$ cat config.mk
export PLATFORM = asap7
export DESIGN_NAME = pc_fetch_ctrl_flat
export DESIGN_NICKNAME = d
export VERILOG_FILES = /design/src/rtl/pc_fetch_ctrl_pkg.sv /design/src/rtl/pc_fetch_ctrl_if.sv /design/src/rtl/pc_next_sel.sv /design/src/rtl/pc_fetch_ctrl.sv /design/src/flat_wrapper.sv
export SDC_FILE = /design/constraint.sdc
export NUM_CORES = 1
export LEC_CHECK = 0
export BUFFER_PORTS_ARGS = -buffer_cell BUFx3_ASAP7_75t_R
export CAP_MARGIN = 20
export CORE_UTILIZATION = 45
export CORNER = TC
export DETAILED_ROUTE_END_ITERATION = 7
export PLACE_DENSITY = 0.73
export SETUP_SLACK_MARGIN = 5.0
export SYNTH_ARGS = -nofsm -noshare
export SYNTH_HDL_FRONTEND = slang
export SYNTH_SLANG_ARGS = --single-unit
$ cat constraint.sdc
# times in ps, capacitances in fF
create_clock -name clk -period 330 [get_ports clk]
set_clock_uncertainty 20 [all_clocks]
set_input_delay 16.5 -clock clk [delete_from_list [all_inputs] [get_ports clk]]
set_output_delay 16.5 -clock clk [all_outputs]
set_load 2 [all_outputs]
$ cat src/rtl/pc_fetch_ctrl_pkg.sv
// Shared definitions for the IF-stage fetch controller.
//   fetch_state_e : FSM encoding (IDLE=0, REQ=1, WAIT=2, HOLD=3)
//   DEFAULT_*     : default parameter values for pc_fetch_ctrl
//   align_word    : clears the byte-offset bits of an address
package pc_fetch_ctrl_pkg;

  typedef enum logic [1:0] {
    StIdle = 2'd0,
    StReq  = 2'd1,
    StWait = 2'd2,
    StHold = 2'd3
  } fetch_state_e;

  localparam logic [31:0] DEFAULT_RESET_VECTOR = 32'h0000_0000;
  localparam int unsigned DEFAULT_INSTR_BYTES  = 4;
  localparam logic [31:0] DEFAULT_NOP_INSTR    = 32'h0000_0013;

  function automatic logic [31:0] align_word(input logic [31:0] addr);
    return {addr[31:2], 2'b00};
  endfunction

endpackage

$ cat src/rtl/pc_fetch_ctrl_if.sv
// Fetch-side bus bundle: instruction-memory request/response plus the
// valid/ready delivery channel into the IF/ID register.
//   imem_req_valid/addr/ready : one-outstanding fetch request
//   imem_rsp_valid/data       : returned instruction word
//   if_valid/pc/instr/ready   : instruction handed to decode
// master = fetch controller, slave = memory + IF/ID side.
interface pc_fetch_ctrl_if;

  logic        imem_req_valid;
  logic [31:0] imem_req_addr;
  logic        imem_req_ready;
  logic        imem_rsp_valid;
  logic [31:0] imem_rsp_data;
  logic        if_valid;
  logic [31:0] if_pc;
  logic [31:0] if_instr;
  logic        if_ready;

  modport master (
    output imem_req_valid,
    output imem_req_addr,
    input  imem_req_ready,
    input  imem_rsp_valid,
    input  imem_rsp_data,
    output if_valid,
    output if_pc,
    output if_instr,
    input  if_ready
  );

  modport slave (
    input  imem_req_valid,
    input  imem_req_addr,
    output imem_req_ready,
    output imem_rsp_valid,
    output imem_rsp_data,
    input  if_valid,
    input  if_pc,
    input  if_instr,
    output if_ready
  );

endinterface

$ cat src/rtl/pc_next_sel.sv
// Next-PC selection for the fetch controller (purely combinational).
//   trap_valid/trap_pc         : highest-priority redirect
//   redirect_valid/redirect_pc : branch/jump redirect
//   cur_pc                     : current architectural fetch PC
//   take                       : a redirect is being applied this cycle
//   next_pc                    : word-aligned target, or cur_pc + INSTR_BYTES
//   misaligned                 : selected target had non-zero byte offset
module pc_next_sel
  import pc_fetch_ctrl_pkg::*;
#(
  parameter int unsigned INSTR_BYTES = DEFAULT_INSTR_BYTES
) (
  input  logic        trap_valid,
  input  logic [31:0] trap_pc,
  input  logic        redirect_valid,
  input  logic [31:0] redirect_pc,
  input  logic [31:0] cur_pc,
  output logic        take,
  output logic [31:0] next_pc,
  output logic        misaligned
);

  logic [31:0] target;

  always_comb begin
    take       = trap_valid | redirect_valid;
    target     = trap_valid ? trap_pc : redirect_pc;
    misaligned = take && (target[1:0] != 2'b00);
    // Sequential increment wraps naturally at 2^32.
    next_pc    = take ? align_word(target) : (cur_pc + 32'(INSTR_BYTES));
  end

endmodule

$ cat src/rtl/pc_fetch_ctrl.sv
// IF-stage controller: owns the fetch PC, issues one outstanding imem request
// at a time, hands each instruction to IF/ID with valid/ready, and applies
// trap/branch redirects, discarding the response of any stale in-flight fetch.
//   clk, rst            : clock, synchronous active-low reset
//   redirect_valid/pc   : branch/jump redirect from EX
//   trap_valid/pc       : trap redirect (wins over redirect_valid)
//   misaligned_o        : one-cycle pulse when an applied target was unaligned
//   bus (master)        : imem request/response and IF/ID delivery channel
// All outputs are registered.
module pc_fetch_ctrl
  import pc_fetch_ctrl_pkg::*;
#(
  parameter logic [31:0] RESET_VECTOR = DEFAULT_RESET_VECTOR,
  parameter int unsigned INSTR_BYTES  = DEFAULT_INSTR_BYTES,
  parameter logic [31:0] NOP_INSTR    = DEFAULT_NOP_INSTR
) (
  input  logic                   clk,
  input  logic                   rst,
  input  logic                   redirect_valid,
  input  logic [31:0]            redirect_pc,
  input  logic                   trap_valid,
  input  logic [31:0]            trap_pc,
  output logic                   misaligned_o,
  pc_fetch_ctrl_if.master        bus
);

  fetch_state_e state;
  logic [31:0]  pc;
  logic [31:0]  fetch_pc;
  logic         drop;

  logic         take;
  logic [31:0]  next_pc;
  logic         mis;

  pc_next_sel #(
    .INSTR_BYTES (INSTR_BYTES)
  ) u_next_sel (
    .trap_valid     (trap_valid),
    .trap_pc        (trap_pc),
    .redirect_valid (redirect_valid),
    .redirect_pc    (redirect_pc),
    .cur_pc         (pc),
    .take           (take),
    .next_pc        (next_pc),
    .misaligned     (mis)
  );

  always_ff @(posedge clk) begin
    if (!rst) begin
      state              <= StIdle;
      pc                 <= RESET_VECTOR;
      fetch_pc           <= RESET_VECTOR;
      drop               <= 1'b0;
      bus.imem_req_valid <= 1'b0;
      bus.imem_req_addr  <= RESET_VECTOR;
      bus.if_valid       <= 1'b0;
      bus.if_pc          <= 32'h0;
      bus.if_instr       <= NOP_INSTR;
      misaligned_o       <= 1'b0;
    end else begin
      misaligned_o <= mis;

      unique case (state)
        StIdle: begin
          pc                 <= take ? next_pc : pc;
          bus.imem_req_addr  <= take ? next_pc : pc;
          bus.imem_req_valid <= 1'b1;
          state              <= StReq;
        end

        StReq: begin
          if (bus.imem_req_valid && bus.imem_req_ready) begin
            // The address on the bus is what memory will answer for; pc may
            // already hold a redirect target if drop is set.
            fetch_pc           <= bus.imem_req_addr;
            bus.imem_req_valid <= 1'b0;
            state              <= StWait;
            // With drop set, pc already holds the redirect target: keep it.
            if (take || !drop) begin
              pc <= next_pc;
            end
            if (take) begin
              drop <= 1'b1;
            end
          end else if (take) begin
            // Request stays on the bus unchanged; its answer will be thrown away.
            pc   <= next_pc;
            drop <= 1'b1;
          end
        end

        StWait: begin
          if (bus.imem_rsp_valid) begin
            if (drop || take) begin
              drop               <= 1'b0;
              pc                 <= take ? next_pc : pc;
              bus.imem_req_addr  <= take ? next_pc : pc;
              bus.imem_req_valid <= 1'b1;
              state              <= StReq;
            end else begin
              bus.if_valid <= 1'b1;
              bus.if_pc    <= fetch_pc;
              bus.if_instr <= bus.imem_rsp_data;
              state        <= StHold;
            end
          end else if (take) begin
            pc   <= next_pc;
            drop <= 1'b1;
          end
        end

        StHold: begin
          if (take) begin
            // IF/ID flushes itself on redirect, so a coincident if_ready is moot.
            bus.if_valid       <= 1'b0;
            bus.if_instr       <= NOP_INSTR;
            pc                 <= next_pc;
            bus.imem_req_addr  <= next_pc;
            bus.imem_req_valid <= 1'b1;
            state              <= StReq;
          end else if (bus.if_valid && bus.if_ready) begin
            bus.if_valid       <= 1'b0;
            bus.imem_req_addr  <= pc;
            bus.imem_req_valid <= 1'b1;
            state              <= StReq;
          end
        end

        default: state <= StIdle;
      endcase
    end
  end

endmodule
$ cat src/flat_wrapper.sv
// flat-port wrapper written by rule: the top's interface ports become plain ports
module pc_fetch_ctrl_flat import pc_fetch_ctrl_pkg::*;
#(
  parameter logic [31:0] RESET_VECTOR = DEFAULT_RESET_VECTOR,
  parameter int unsigned INSTR_BYTES  = DEFAULT_INSTR_BYTES,
  parameter logic [31:0] NOP_INSTR    = DEFAULT_NOP_INSTR
)
  (clk, rst, redirect_valid, redirect_pc, trap_valid, trap_pc, misaligned_o, bus_imem_req_valid, bus_imem_req_addr, bus_imem_req_ready, bus_imem_rsp_valid, bus_imem_rsp_data, bus_if_valid, bus_if_pc, bus_if_instr, bus_if_ready);
  pc_fetch_ctrl_if bus_i ();
  input  logic clk;
  input  logic rst;
  input  logic redirect_valid;
  input  logic [31:0] redirect_pc;
  input  logic trap_valid;
  input  logic [31:0] trap_pc;
  output logic misaligned_o;
  output wire logic [$bits(bus_i.imem_req_valid)-1:0] bus_imem_req_valid;
  output wire logic [$bits(bus_i.imem_req_addr)-1:0] bus_imem_req_addr;
  input wire logic [$bits(bus_i.imem_req_ready)-1:0] bus_imem_req_ready;
  input wire logic [$bits(bus_i.imem_rsp_valid)-1:0] bus_imem_rsp_valid;
  input wire logic [$bits(bus_i.imem_rsp_data)-1:0] bus_imem_rsp_data;
  output wire logic [$bits(bus_i.if_valid)-1:0] bus_if_valid;
  output wire logic [$bits(bus_i.if_pc)-1:0] bus_if_pc;
  output wire logic [$bits(bus_i.if_instr)-1:0] bus_if_instr;
  input wire logic [$bits(bus_i.if_ready)-1:0] bus_if_ready;
  assign bus_imem_req_valid = bus_i.imem_req_valid;
  assign bus_imem_req_addr = bus_i.imem_req_addr;
  assign bus_i.imem_req_ready = bus_imem_req_ready;
  assign bus_i.imem_rsp_valid = bus_imem_rsp_valid;
  assign bus_i.imem_rsp_data = bus_imem_rsp_data;
  assign bus_if_valid = bus_i.if_valid;
  assign bus_if_pc = bus_i.if_pc;
  assign bus_if_instr = bus_i.if_instr;
  assign bus_i.if_ready = bus_if_ready;
  pc_fetch_ctrl #(.RESET_VECTOR(RESET_VECTOR), .INSTR_BYTES(INSTR_BYTES), .NOP_INSTR(NOP_INSTR)) u_core (.clk(clk), .rst(rst), .redirect_valid(redirect_valid), .redirect_pc(redirect_pc), .trap_valid(trap_valid), .trap_pc(trap_pc), .misaligned_o(misaligned_o), .bus(bus_i));
endmodule
==> results of run 1 <==
Yosys cell counts, types with 16 or more instances:
cell / count
OA21x2: 73
INVx1: 147
OAI21x1: 18
OR4x1: 33
NOR2x1: 54
OR2x2: 16
OA211x2: 114
AND2x2: 38
AO21x1: 38
BUFx2: 86
OR3x1: 51
DFFHQNx1: 166
NAND2x1: 89
AND3x1: 53
power by group through the flow:
stage	sequential [uW]	clock (uW)	combinational [uW]
global placement	690	0	304
global route	670	568	378
detailed placement	690	0	306
CTS	669	550	355
floorplan	690	0	210
finish	669	545	363
layout by cell type (no fill, tap or decap), drive strengths merged:
| cell | count |
|---|---|
| AO21 | 38 |
| AO31 | 3 |
| AO22 | 4 |
| NOR2 | 54 |
| AO221 | 10 |
| AND5 | 2 |
| OR4 | 33 |
| OAI22 | 1 |
| OR3 | 51 |
| AOI22 | 1 |
| AO222 | 1 |
| AND3 | 53 |
| CKINVDC | 9 |
| INV | 154 |
| AOI221 | 3 |
| DFFHQN | 166 |
| OR2 | 16 |
| OR5 | 11 |
| AND4 | 8 |
| AOI211 | 3 |
| AO32 | 4 |
| AND2 | 38 |
| AOI21 | 9 |
| OA22 | 2 |
| NOR3 | 5 |
| XNOR2 | 6 |
| OA21 | 73 |
| OA31 | 4 |
| OAI21 | 18 |
| NAND2 | 89 |
| NAND3 | 1 |
| OA211 | 114 |
| BUF | 556 |
sequential cells by signal, summed over array words and instances, names as in the netlist:
register / flops
u_core.bus.if_instr: 32
u_core.bus.if_pc: 32
u_core.bus.imem_req_addr: 32
u_core.fetch_pc: 32
u_core.pc: 32
u_core.state: 2
u_core.bus.if_valid: 1
u_core.bus.imem_req_valid: 1
u_core.drop: 1
u_core.misaligned_o: 1
logic make-up (layout without fill, tap and decap cells):
| family | Yosys count | after routing | synth area share (%) |
|---|---|---|---|
| buf+inv | 243 | 719 | 10.6 |
| flops | 166 | 166 | 37.4 |
| simple gates | 361 | 361 | 25.6 |
| compound gates | 288 | 288 | 25.6 |
| xor+xnor | 6 | 6 | 0.755 |
how the worst min path moves through the flow:
stage | end | cells after the start
floorplan | u_core.state[1]$_SDFFE_PN0P_ | 2
global placement | u_core.pc[0]$_SDFFE_PN0P_ | 1
detailed placement | u_core.pc[0]$_SDFFE_PN0P_ | 1
CTS | u_core.bus.imem_req_addr[4]$_SDFFE_PN0P_ | 6
global route | u_core.bus.imem_req_addr[4]$_SDFFE_PN0P_ | 6
finish | u_core.pc[19]$_SDFFE_PN0P_ | 5
final cells by class:
cell class	instances	area [sq um]	area share [%]
Tap cell	124	3.62	2.03
Inverter	148	6.52	3.67
Timing Repair Buffer	539	44.6	25.1
Clock inverter	15	3.86	2.17
Clock buffer	17	3.37	1.90
Sequential cell	166	48.4	27.2
Multi-Input combinational cell	655	67.3	37.9
through the flow:
step           area (sq um)  hold slack (ps)
2_1_floorplan           129             9.61
3_3_place_gp            151             32.8
6_report                178             4.20
3_5_place_dp            151             32.3
5_1_grt                 178           0.0627
4_1_cts                 177            0.460
per-layer routing:
metal,part of all wire [%],global-route usage (%)
M5,4.6,3.67
M4,9.8,3.16
M3,49,23.3
M6,0,0
M2,36,24.8
M7,0,0
repair_timing:
action,4_1_cts,5_1_grt
gates resized for setup,0,6
endpoints found under the hold margin,104,5
hold buffers,253,5
endpoints found under the setup margin,0,61
setup buffers,0,4
worst min-delay path: cells and delay by family:
family	cells	cell delay, ps
buf+inv	2	31
compound gates	3	77
==> flow_metrics.env, run 1 <==
export IMPL_irDropWorstVdd_uv=4040
export IMPL_nets=1630
export IMPL_endpoint="u_core.pc[14]$_SDFFE_PN0P_"
export IMPL_min_period_ps=325
export IMPL_synth_area_top_cells="DFFHQNx1, OA211x2, NAND2x1"
export IMPL_design_die_area_sq_um=359
export IMPL_vias=11560
export IMPL_fin_util_pct=62.8
export IMPL_max_freq_ghz=3.08
export IMPL_r2r_end="u_core.pc[14]$_SDFFE_PN0P_"
export IMPL_layout_drive_gt1_share_pct=54.1
export IMPL_htree_num_levels=4
export IMPL_synth_flop_cell="DFFHQNx1"
export IMPL_hold_viol=0
export IMPL_yosys_area_top_type="DFFHQNx1"
export IMPL_yosys_warnings=1
export IMPL_wl_per_cell_microns=2.05
export IMPL_leakagePower_uw=0.180
export IMPL_finalSetupViolCount=0
export IMPL_p_seq_share_pct=42.4
export IMPL_cp_depth=7
export IMPL_critical_path_max_stage_delay_ps=59
export IMPL_drtIter0Drc=309
export IMPL_drv_cap=0
export IMPL_cts_made_buffers=17
export IMPL_grt_overflow=0
export IMPL_rrSetupSlack_ps=5
export IMPL_yosys_area_top_type_share_pct=37.4
export IMPL_ant_nets=0
export IMPL_dr_wl_m4_microns=334
export IMPL_total_power_uw=1580
export IMPL_start_util_pct=45.7
export IMPL_hold_path_class="input port to flop"
export IMPL_io_pin_count=202
export IMPL_p_sw_share_pct=30.5
export IMPL_num_antenna_cells=0
export IMPL_dp_hpwl_microns=2310
export IMPL_wirelength_m2_microns=1240
export IMPL_clockBufferDepth=2
export IMPL_setup_tns_ps=0
export IMPL_drt_pass1_iter_count=4
export IMPL_drt_wl_total_microns=3400
export IMPL_final_period_utilization_pct=98.5
export IMPL_fillCellCount=1405
export IMPL_avgSynthCellArea_sq_um=0.122
export IMPL_critPathSlowestCell="DFFHQNx1"
export IMPL_synthesis_area_sq_um=129
export IMPL_tightest_slew_ps=144
export IMPL_io_buffers=201
export IMPL_end_kind="flop"
export IMPL_rr_worst_depth=7
export IMPL_status="completed"
export IMPL_area_delta_synth_final_pct=37.4
export IMPL_final_max_slew_violation_count=0
export IMPL_path_buf_inv=3
export IMPL_syn_num_nets=1167
export IMPL_cts_tree="done"
export IMPL_fp_dieH_microns=19.0
export IMPL_grt_setup_unrepaired="true"
export IMPL_fp_row_count=62
export IMPL_critical_path_arrival_ps=384
export IMPL_grt_max_degree=61
export IMPL_first_global_vias=10563
export IMPL_ys_types=37
export IMPL_avgViaCountPerCell=6.95
export IMPL_path_delay_family="buffers and inverters"
export IMPL_required_ps=389
export IMPL_async_reset_ff_share_pct=0
export IMPL_clock_latency_ps=87
export IMPL_clock_sinks=166
export IMPL_cellInternalPower_uw=1100
export IMPL_clk_pin_slew_ps=19
export IMPL_cp_cell_sequence="BUFx3, OR4x1, BUFx6f, AO221x1, BUFx2, AO21x1, AO32x1"
export IMPL_power_density_nw_per_um2=8870
export IMPL_clockRootBuffer="BUFx4"
export IMPL_routabilityCongestion=0.564
export IMPL_grt_usage_pct=11.3
export IMPL_drc_errors=0
export IMPL_clock_power_share_pct=34.6
export IMPL_dr_wl_m3_microns=1680
export IMPL_final_setup_worst_slack_ps=4.82
export IMPL_core_sq_um=283
export IMPL_p_comb_share_pct=23.0
export IMPL_r2r_start="u_core.state[0]$_SDFFE_PN0P_"
export IMPL_ys_ff_latch=166
export IMPL_place_ws_ps=13.9
export IMPL_power_switching_uw=481
export IMPL_critPathMaxFanout=24
export IMPL_start_kind="flop"
export IMPL_grt_pass1_wl_microns=5240
export IMPL_synth_cells=1064
export IMPL_min_from="trap_pc[19]"
export IMPL_yosysSeqAreaShare_pct=37.4
export IMPL_die_width_microns=19.0
export IMPL_worstSetupPathType="flop to flop"
export IMPL_startpoint="u_core.state[0]$_SDFFE_PN0P_"
export IMPL_dp_cells=1369
export IMPL_layout_cells_non_filler=1664
export IMPL_slew_headroom_pct=55.1
No activity file was read; power rests on OpenSTA's default activity.
==> inputs of run 2 (changes only) <==
==> constraint.sdc (replaced) <==
# times in ps, capacitances in fF
create_clock -name clk -period 260 [get_ports clk]
set_clock_uncertainty 20 [all_clocks]
set_input_delay 13 -clock clk [delete_from_list [all_inputs] [get_ports clk]]
set_output_delay 13 -clock clk [all_outputs]
set_load 2 [all_outputs]
==> run 2 against run 1 <==
  * The flow now finishes with violations (setup timing)
  * Non-clock buffer count increased by 124
  * Final area increased by 12%
  * Cell count increased by 7.8%
  * Wire length increased by 21%
  * Global-route usage increased by 2.1 points
  * Die area unchanged
  * Sequential share of layout area decreased by 2.9 points
  * Flip-flop and latch count unchanged
  * Combinational power increased by 53%
  * Hold slack got worse by 2.9 ps
  * Clock-buffer cell count unchanged
  * Maximum frequency increased by 2.8%
  * Critical endpoint is now u_core.pc[9]$_SDFFE_PN0P_
  * Largest power group unchanged
==> flow_metrics.env, run 2 (synthesized netlist as in run 1, its figures left out) <==
export IMPL_grt_max_degree=34
export IMPL_path_buf_inv=3
export IMPL_ant_nets=0
export IMPL_routabilityCongestion=0.583
export IMPL_wl_per_cell_microns=2.29
export IMPL_crit_top_cell="BUFx6f"
export IMPL_grt_pass1_wl_microns=6160
export IMPL_clock_latency_ps=91
export IMPL_irDropWorstVdd_uv=5800
export IMPL_avgViaCountPerCell=7.11
export IMPL_critPathMaxFanout=6
export IMPL_whs_ps=1.30
export IMPL_num_antenna_cells=0
export IMPL_start_util_pct=45.7
export IMPL_fin_util_pct=70.2
export IMPL_clockBufferDepth=2
export IMPL_core_sq_um=283
export IMPL_dp_cells=1434
export IMPL_status="finished, violations left"
export IMPL_clock_power_share_pct=33.2
export IMPL_tightest_slew_ps=88.5
export IMPL_drt_pass1_iter_count=4
export IMPL_critical_path_arrival_ps=374
export IMPL_area_delta_synth_final_pct=53.6
export IMPL_min_period_ps=316
export IMPL_layout_commonest_cell="BUFx3"
export IMPL_die_width_microns=19.0
export IMPL_hold_viol=0
export IMPL_grt_usage_pct=13.4
export IMPL_slew_headroom_pct=72.3
export IMPL_clock_sinks=166
export IMPL_drc_errors=0
export IMPL_cp_cell_sequence="OR3x1, OR5x1, BUFx6f, NAND2x2, BUFx6f, BUFx6f, NAND2x1, OA211x2"
export IMPL_clockRootBuffer="BUFx4"
export IMPL_grt_setup_unrepaired="true"
export IMPL_max_freq_ghz=3.16
export IMPL_end_kind="flop"
export IMPL_hold_path_class="input port to flop"
export IMPL_violations="setup timing"
export IMPL_grt_overflow=0
export IMPL_drv_cap=0
export IMPL_p_seq_share_pct=40.4
export IMPL_power_density_nw_per_um2=10600
export IMPL_drt_wl_total_microns=4110
export IMPL_p_sw_share_pct=31.1
export IMPL_layout_common_cells="BUFx3, BUFx2, DFFHQNx1, INVx1, OA211x2"
export IMPL_final_max_slew_violation_count=0
export IMPL_final_setup_worst_slack_ps=-56.2
export IMPL_p_comb_share_pct=26.4
export IMPL_worstSetupPathType="flop to flop"
export IMPL_cts_made_buffers=17
export IMPL_first_global_vias=11714
export IMPL_fp_row_count=62
export IMPL_dp_hpwl_microns=2490
export IMPL_io_pin_count=202
export IMPL_layout_cells_non_filler=1793
export IMPL_io_buffers=201
export IMPL_power_switching_uw=654
export IMPL_start_kind="flop"
export IMPL_fp_dieH_microns=19.0
export IMPL_cts_tree="done"
export IMPL_drtIter0Drc=349
export IMPL_clk_pin_slew_ps=21
export IMPL_critPathSlowestCell="DFFHQNx1"
export IMPL_design_die_area_sq_um=359
export IMPL_vias=12747
export IMPL_cellInternalPower_uw=1450
export IMPL_final_period_utilization_pct=122
export IMPL_required_ps=318
export IMPL_critical_path_max_stage_delay_ps=64
export IMPL_layout_drive_gt1_share_pct=61.2
export IMPL_finalSetupViolCount=161
export IMPL_path_delay_family="simple AND/OR/NAND/NOR gates"
export IMPL_htree_num_levels=4
export IMPL_nets=1759
export IMPL_leakagePower_uw=0.222
run 2: cell count changes in the layout (fill, tap and decap cells not counted), moves of 4 or more:
cell / change
NAND2x2: +51
NOR2x2: +6
INVx6: +4
NOR2x1: -6
BUFx6f: +50
BUFx12f: +20
BUFx3: +52
NAND2x1: -51
run 2: worst paths after layout:
check	start	endpoint	slack [ps]	depth (start not counted)
worst max register to register	u_core.drop$_SDFFE_PN0P_	u_core.pc[9]$_SDFFE_PN0P_	-56	8
worst min register to register	u_core.pc[0]$_SDFFE_PN0P_	u_core.pc[0]$_SDFFE_PN0P_	32	1
worst min-delay path	redirect_pc[4]	u_core.pc[4]$_SDFFE_PN0P_	1	7
worst max-delay path	u_core.drop$_SDFFE_PN0P_	u_core.pc[9]$_SDFFE_PN0P_	-56	8
run 2: power by group through the flow:
| stage | clock [uW] | combinational [uW] | sequential, uW |
|---|---|---|---|
| 2_1_floorplan | 0 | 289 | 878 |
| 3_3_place_gp | 0 | 419 | 878 |
| 3_5_place_dp | 0 | 423 | 878 |
| 4_1_cts | 696 | 533 | 851 |
| 5_1_grt | 720 | 574 | 853 |
| 6_report | 699 | 556 | 852 |
run 2: what timing repair did:
item | 4_1_cts | 5_1_grt
hold endpoints to repair | 100 | 6
gates cloned | 23 | 6
resized for setup | 118 | 39
setup buffers | 32 | 21
pin swaps | 46 | 33
endpoints found under the setup margin | 161 | 161
hold buffers | 252 | 6
run 2: final cells by class:
| cell class | count | area [sq um] |
|---|---|---|
| Tap cell | 124 | 3.62 |
| Sequential cell | 166 | 48.4 |
| Timing Repair Buffer | 663 | 61.7 |
| Clock buffer | 17 | 3.37 |
| Fill cell | 1241 | 84.3 |
| Multi-Input combinational cell | 659 | 71.4 |
| Inverter | 148 | 6.69 |
| Clock inverter | 15 | 3.35 |
| Timing Repair inverter | 1 | 0.146 |
run 2: worst min-delay path: cells and delay by family:
family          cells  cell delay, ps
compound gates      3              51
simple gates        1               7
buf+inv             3              50
run 2: per-stage QoR:
step | area [sq um] | setup TNS, ps | power [uW] | setup slack, ps
finish | 199 | -5137 | 2110 | -56.2
global route | 199 | -5733 | 2150 | -61.9
CTS | 196 | -4214 | 2080 | -48.1
detailed placement | 160 | -4898 | 1300 | -53.2
global placement | 160 | -4597 | 1300 | -49.9
floorplan | 136 | -3462 | 1170 | -76.3
run 2: metal layers:
layer  global-route usage, %  routed length, microns  vias up
M1                         -                       -     4839
M2                      29.4                    1390     6615
M3                      27.2                    1990     1085
M4                      4.39                     529      206
M5                      4.19                     192        2
M6                         0                       0        0
M7                         0                       0        -
==> inputs of run 3 (changes only) <==
--- a/config.mk
+++ b/config.mk
@@ -6,7 +6,7 @@
 export NUM_CORES = 1
 export LEC_CHECK = 0
 export BUFFER_PORTS_ARGS = -buffer_cell BUFx3_ASAP7_75t_R
-export CAP_MARGIN = 20
+export CAP_MARGIN = 10
 export CORE_UTILIZATION = 45
 export CORNER = TC
 export DETAILED_ROUTE_END_ITERATION = 7
@@ -14,4 +14,6 @@
 export SETUP_SLACK_MARGIN = 5.0
 export SYNTH_ARGS = -nofsm -noshare
 export SYNTH_HDL_FRONTEND = slang
+export SYNTH_HIERARCHICAL = 1
+export SYNTH_MINIMUM_KEEP_SIZE = 0
 export SYNTH_SLANG_ARGS = --single-unit
==> run 3 against run 2 <==
  * The run still ends with setup timing unresolved
  * Global-route usage down 1.8 points
  * Clock-buffer cell count is 4 higher
  * Combinational power is 2% higher
  * Register-to-register slack worse by 85 ps
  * Sequential power down 2%
==> flow_metrics.env, run 3 <==
export IMPL_status="finished, violations left"
export IMPL_violations="setup timing"
export IMPL_synth_cells=1103
export IMPL_htree_num_levels=4
export IMPL_p_comb_share_pct=26.0
export IMPL_drt_wl_total_microns=3760
export IMPL_final_period_utilization_pct=154
export IMPL_use_m4_pct=2.77
export IMPL_max_freq_ghz=2.49
export IMPL_yosys_area_top_type="DFFHQNx1"
export IMPL_yosysSeqAreaShare_pct=35.7
export IMPL_synth_most_common_cell="INVx1"
export IMPL_grt_overflow=0
export IMPL_critical_path_arrival_ps=458
export IMPL_area_delta_synth_final_pct=43.9
export IMPL_vias=12346
export IMPL_place_ws_ps=-135
export IMPL_dpl_cell_area_sq_um=162
export IMPL_final_cell_area_sq_um=195
export IMPL_io_pin_count=202
export IMPL_hold_viol=0
export IMPL_synthesis_area_sq_um=136
export IMPL_finalSetupViolCount=149
export IMPL_drt_pass1_iter_count=4
export IMPL_synth_flop_cell="DFFHQNx1"
export IMPL_leakagePower_uw=0.209
export IMPL_synthTopCellsByCount="INVx1, DFFHQNx1, OA211x2, AND2x2, AO21x1"
export IMPL_layout_common_cells="BUFx3, BUFx2, INVx1, DFFHQNx1, OA211x2"
export IMPL_required_ps=317
export IMPL_routabilityCongestion=0.570
export IMPL_hold_path_class="input port to flop"
export IMPL_dp_hpwl_microns=2370
export IMPL_tightest_slew_ps=107
export IMPL_design_die_area_sq_um=375
export IMPL_grt_pass1_wl_microns=5590
export IMPL_drtIter0Drc=345
export IMPL_yosys_area_top_type_share_pct=35.7
export IMPL_wl_per_cell_microns=2.17
export IMPL_clk_pin_slew_ps=19
export IMPL_fillCellCount=1352
export IMPL_irDropWorstVdd_uv=6140
export IMPL_avgViaCountPerCell=7.13
export IMPL_drv_cap=0
export IMPL_drc_errors=0
export IMPL_clockBufferDepth=2
export IMPL_start_kind="flop"
export IMPL_syn_num_nets=1206
export IMPL_avgSynthCellArea_sq_um=0.123
export IMPL_cts_tree="done"
export IMPL_cellInternalPower_uw=1570
export IMPL_critPathMaxFanout=7
export IMPL_min_period_ps=401
export IMPL_start_util_pct=45.3
export IMPL_io_buffers=201
export IMPL_clockRootBuffer="BUFx4"
export IMPL_num_antenna_cells=0
export IMPL_cts_made_buffers=17
export IMPL_worstSetupPathType="flop to flop"
export IMPL_synth_area_top_cells="DFFHQNx1, OA211x2, AND2x2"
export IMPL_final_setup_worst_slack_ps=-141
export IMPL_top_usage_layer="M2"
export IMPL_clock_power_share_pct=35.7
export IMPL_async_reset_ff_share_pct=0
export IMPL_slew_headroom_pct=66.5
export IMPL_power_density_nw_per_um2=11200
export IMPL_p_sw_share_pct=28.2
export IMPL_dr_wl_m3_microns=1820
export IMPL_m3_usage_pct=22.8
export IMPL_dr_wl_m4_microns=382
export IMPL_fp_dieH_microns=19.4
export IMPL_grt_max_degree=81
export IMPL_m2_usage_pct=27.1
export IMPL_grt_setup_unrepaired="true"
export IMPL_layout_commonest_cell="BUFx3"
export IMPL_first_global_vias=11258
export IMPL_yosys_warnings=34
export IMPL_grt_usage_pct=11.6
export IMPL_ant_nets=0
export IMPL_die_width_microns=19.4
export IMPL_layout_drive_gt1_share_pct=60.0
export IMPL_clock_latency_ps=86
export IMPL_p_seq_share_pct=38.4
export IMPL_nets=1693
export IMPL_end_kind="flop"
export IMPL_clock_sinks=166
export IMPL_ys_ff_latch=166
export IMPL_power_switching_uw=616
export IMPL_ys_types=38
export IMPL_fp_row_count=64
export IMPL_core_sq_um=300
export IMPL_final_max_slew_violation_count=0
export IMPL_wirelength_m2_microns=1360
-- run 3: cell types whose count changed in the layout (fill, tap and decap cells not counted), moves of 41 or more --
| cell | change |
|---|---|
| BUFx2 | -68 |
| AND2x2 | +70 |
| INVx1 | +41 |
| OA21x2 | -60 |
| NOR2x1 | -43 |
| OR3x1 | -43 |
| OR5x1 | +52 |
-- run 3: cell families (layout without fill, tap and decap cells) --
group,after synthesis,after routing,share of synthesized area [%]
simple gates,324,324,23.3
buf+inv,303,803,12.7
compound gates,285,285,25.2
flops,166,166,35.7
xor+xnor,25,25,3.01
-- run 3: cell type report --
| class | count | area (sq um) | area share, % |
|---|---|---|---|
| Multi-Input combinational cell | 634 | 73.1 | 37.4 |
| Sequential cell | 166 | 48.4 | 24.8 |
| Timing Repair Buffer | 568 | 53.3 | 27.3 |
| Clock buffer | 21 | 4.88 | 2.50 |
| Tap cell | 128 | 3.73 | 1.91 |
| Clock inverter | 11 | 2.58 | 1.32 |
| Inverter | 203 | 9.20 | 4.71 |
-- run 3: power by group through the flow --
stage	clock network [uW]	logic, uW	registers (uW)
6_report	778	567	837
5_1_grt	805	586	838
4_1_cts	780	531	836
3_5_place_dp	0	458	862
3_3_place_gp	0	455	861
2_1_floorplan	0	327	860
-- run 3: critical path, stage by stage, from the launching register on --
cell	delay, ps
DFFHQNx1	50
INVx1	16
AND5x2	56
AND2x4	30
AND5x2	33
XOR2x2	28
AO221x2	35
AND2x2	20
AO21x1	21
OR5x1	45
OA211x2	36
-- run 3: through the flow --
| stage | setup TNS (ps) | util, % | total power, uW | hold slack (ps) | instances |
|---|---|---|---|---|---|
| floorplan | -4661 | - | 1190 | 6.01 | 1103 |
| global placement | -5665 | 54.1 | 1320 | 26.8 | 1458 |
| detailed placement | -5770 | 54.1 | 1320 | 27.8 | 1458 |
| CTS | -5839 | 63.1 | 2150 | 0.0304 | 1710 |
| global route | -7338 | 65.2 | 2230 | 0.665 | 1731 |
| finish | -6585 | 65.2 | 2180 | 4.06 | 1731 |
-- run 3: final timing paths --
path | from | to | depth (start not counted) | slack (ps)
max | u_core/pc[5]$_SDFFE_PN0P_ | u_core/bus.imem_req_addr[19]$_SDFFE_PN0P_ | 10 | -141
min reg2reg | u_core/bus.if_instr[28]$_SDFFE_PN0P_ | u_core/bus.if_instr[28]$_SDFFE_PN0P_ | 1 | 41
max reg2reg | u_core/pc[5]$_SDFFE_PN0P_ | u_core/bus.imem_req_addr[19]$_SDFFE_PN0P_ | 10 | -141
min | bus_imem_rsp_data[14] | u_core/bus.if_instr[14]$_SDFFE_PN0P_ | 7 | 4
-- run 3: routing by layer --
metal  part of all wire, %  vias up
M1                       -     4805
M2                      36     6469
M3                      48      890
M4                      10      182
M5                     5.2        0
M6                       0        0
M7                       0        -
-- run 3: timing repair --
item	CTS	global route
cloned	13	8
resized for setup	67	94
pin swaps	124	89
endpoints found under the setup margin	153	164
hold endpoints to repair	69	3
setup buffers	20	19
hold buffers	190	3
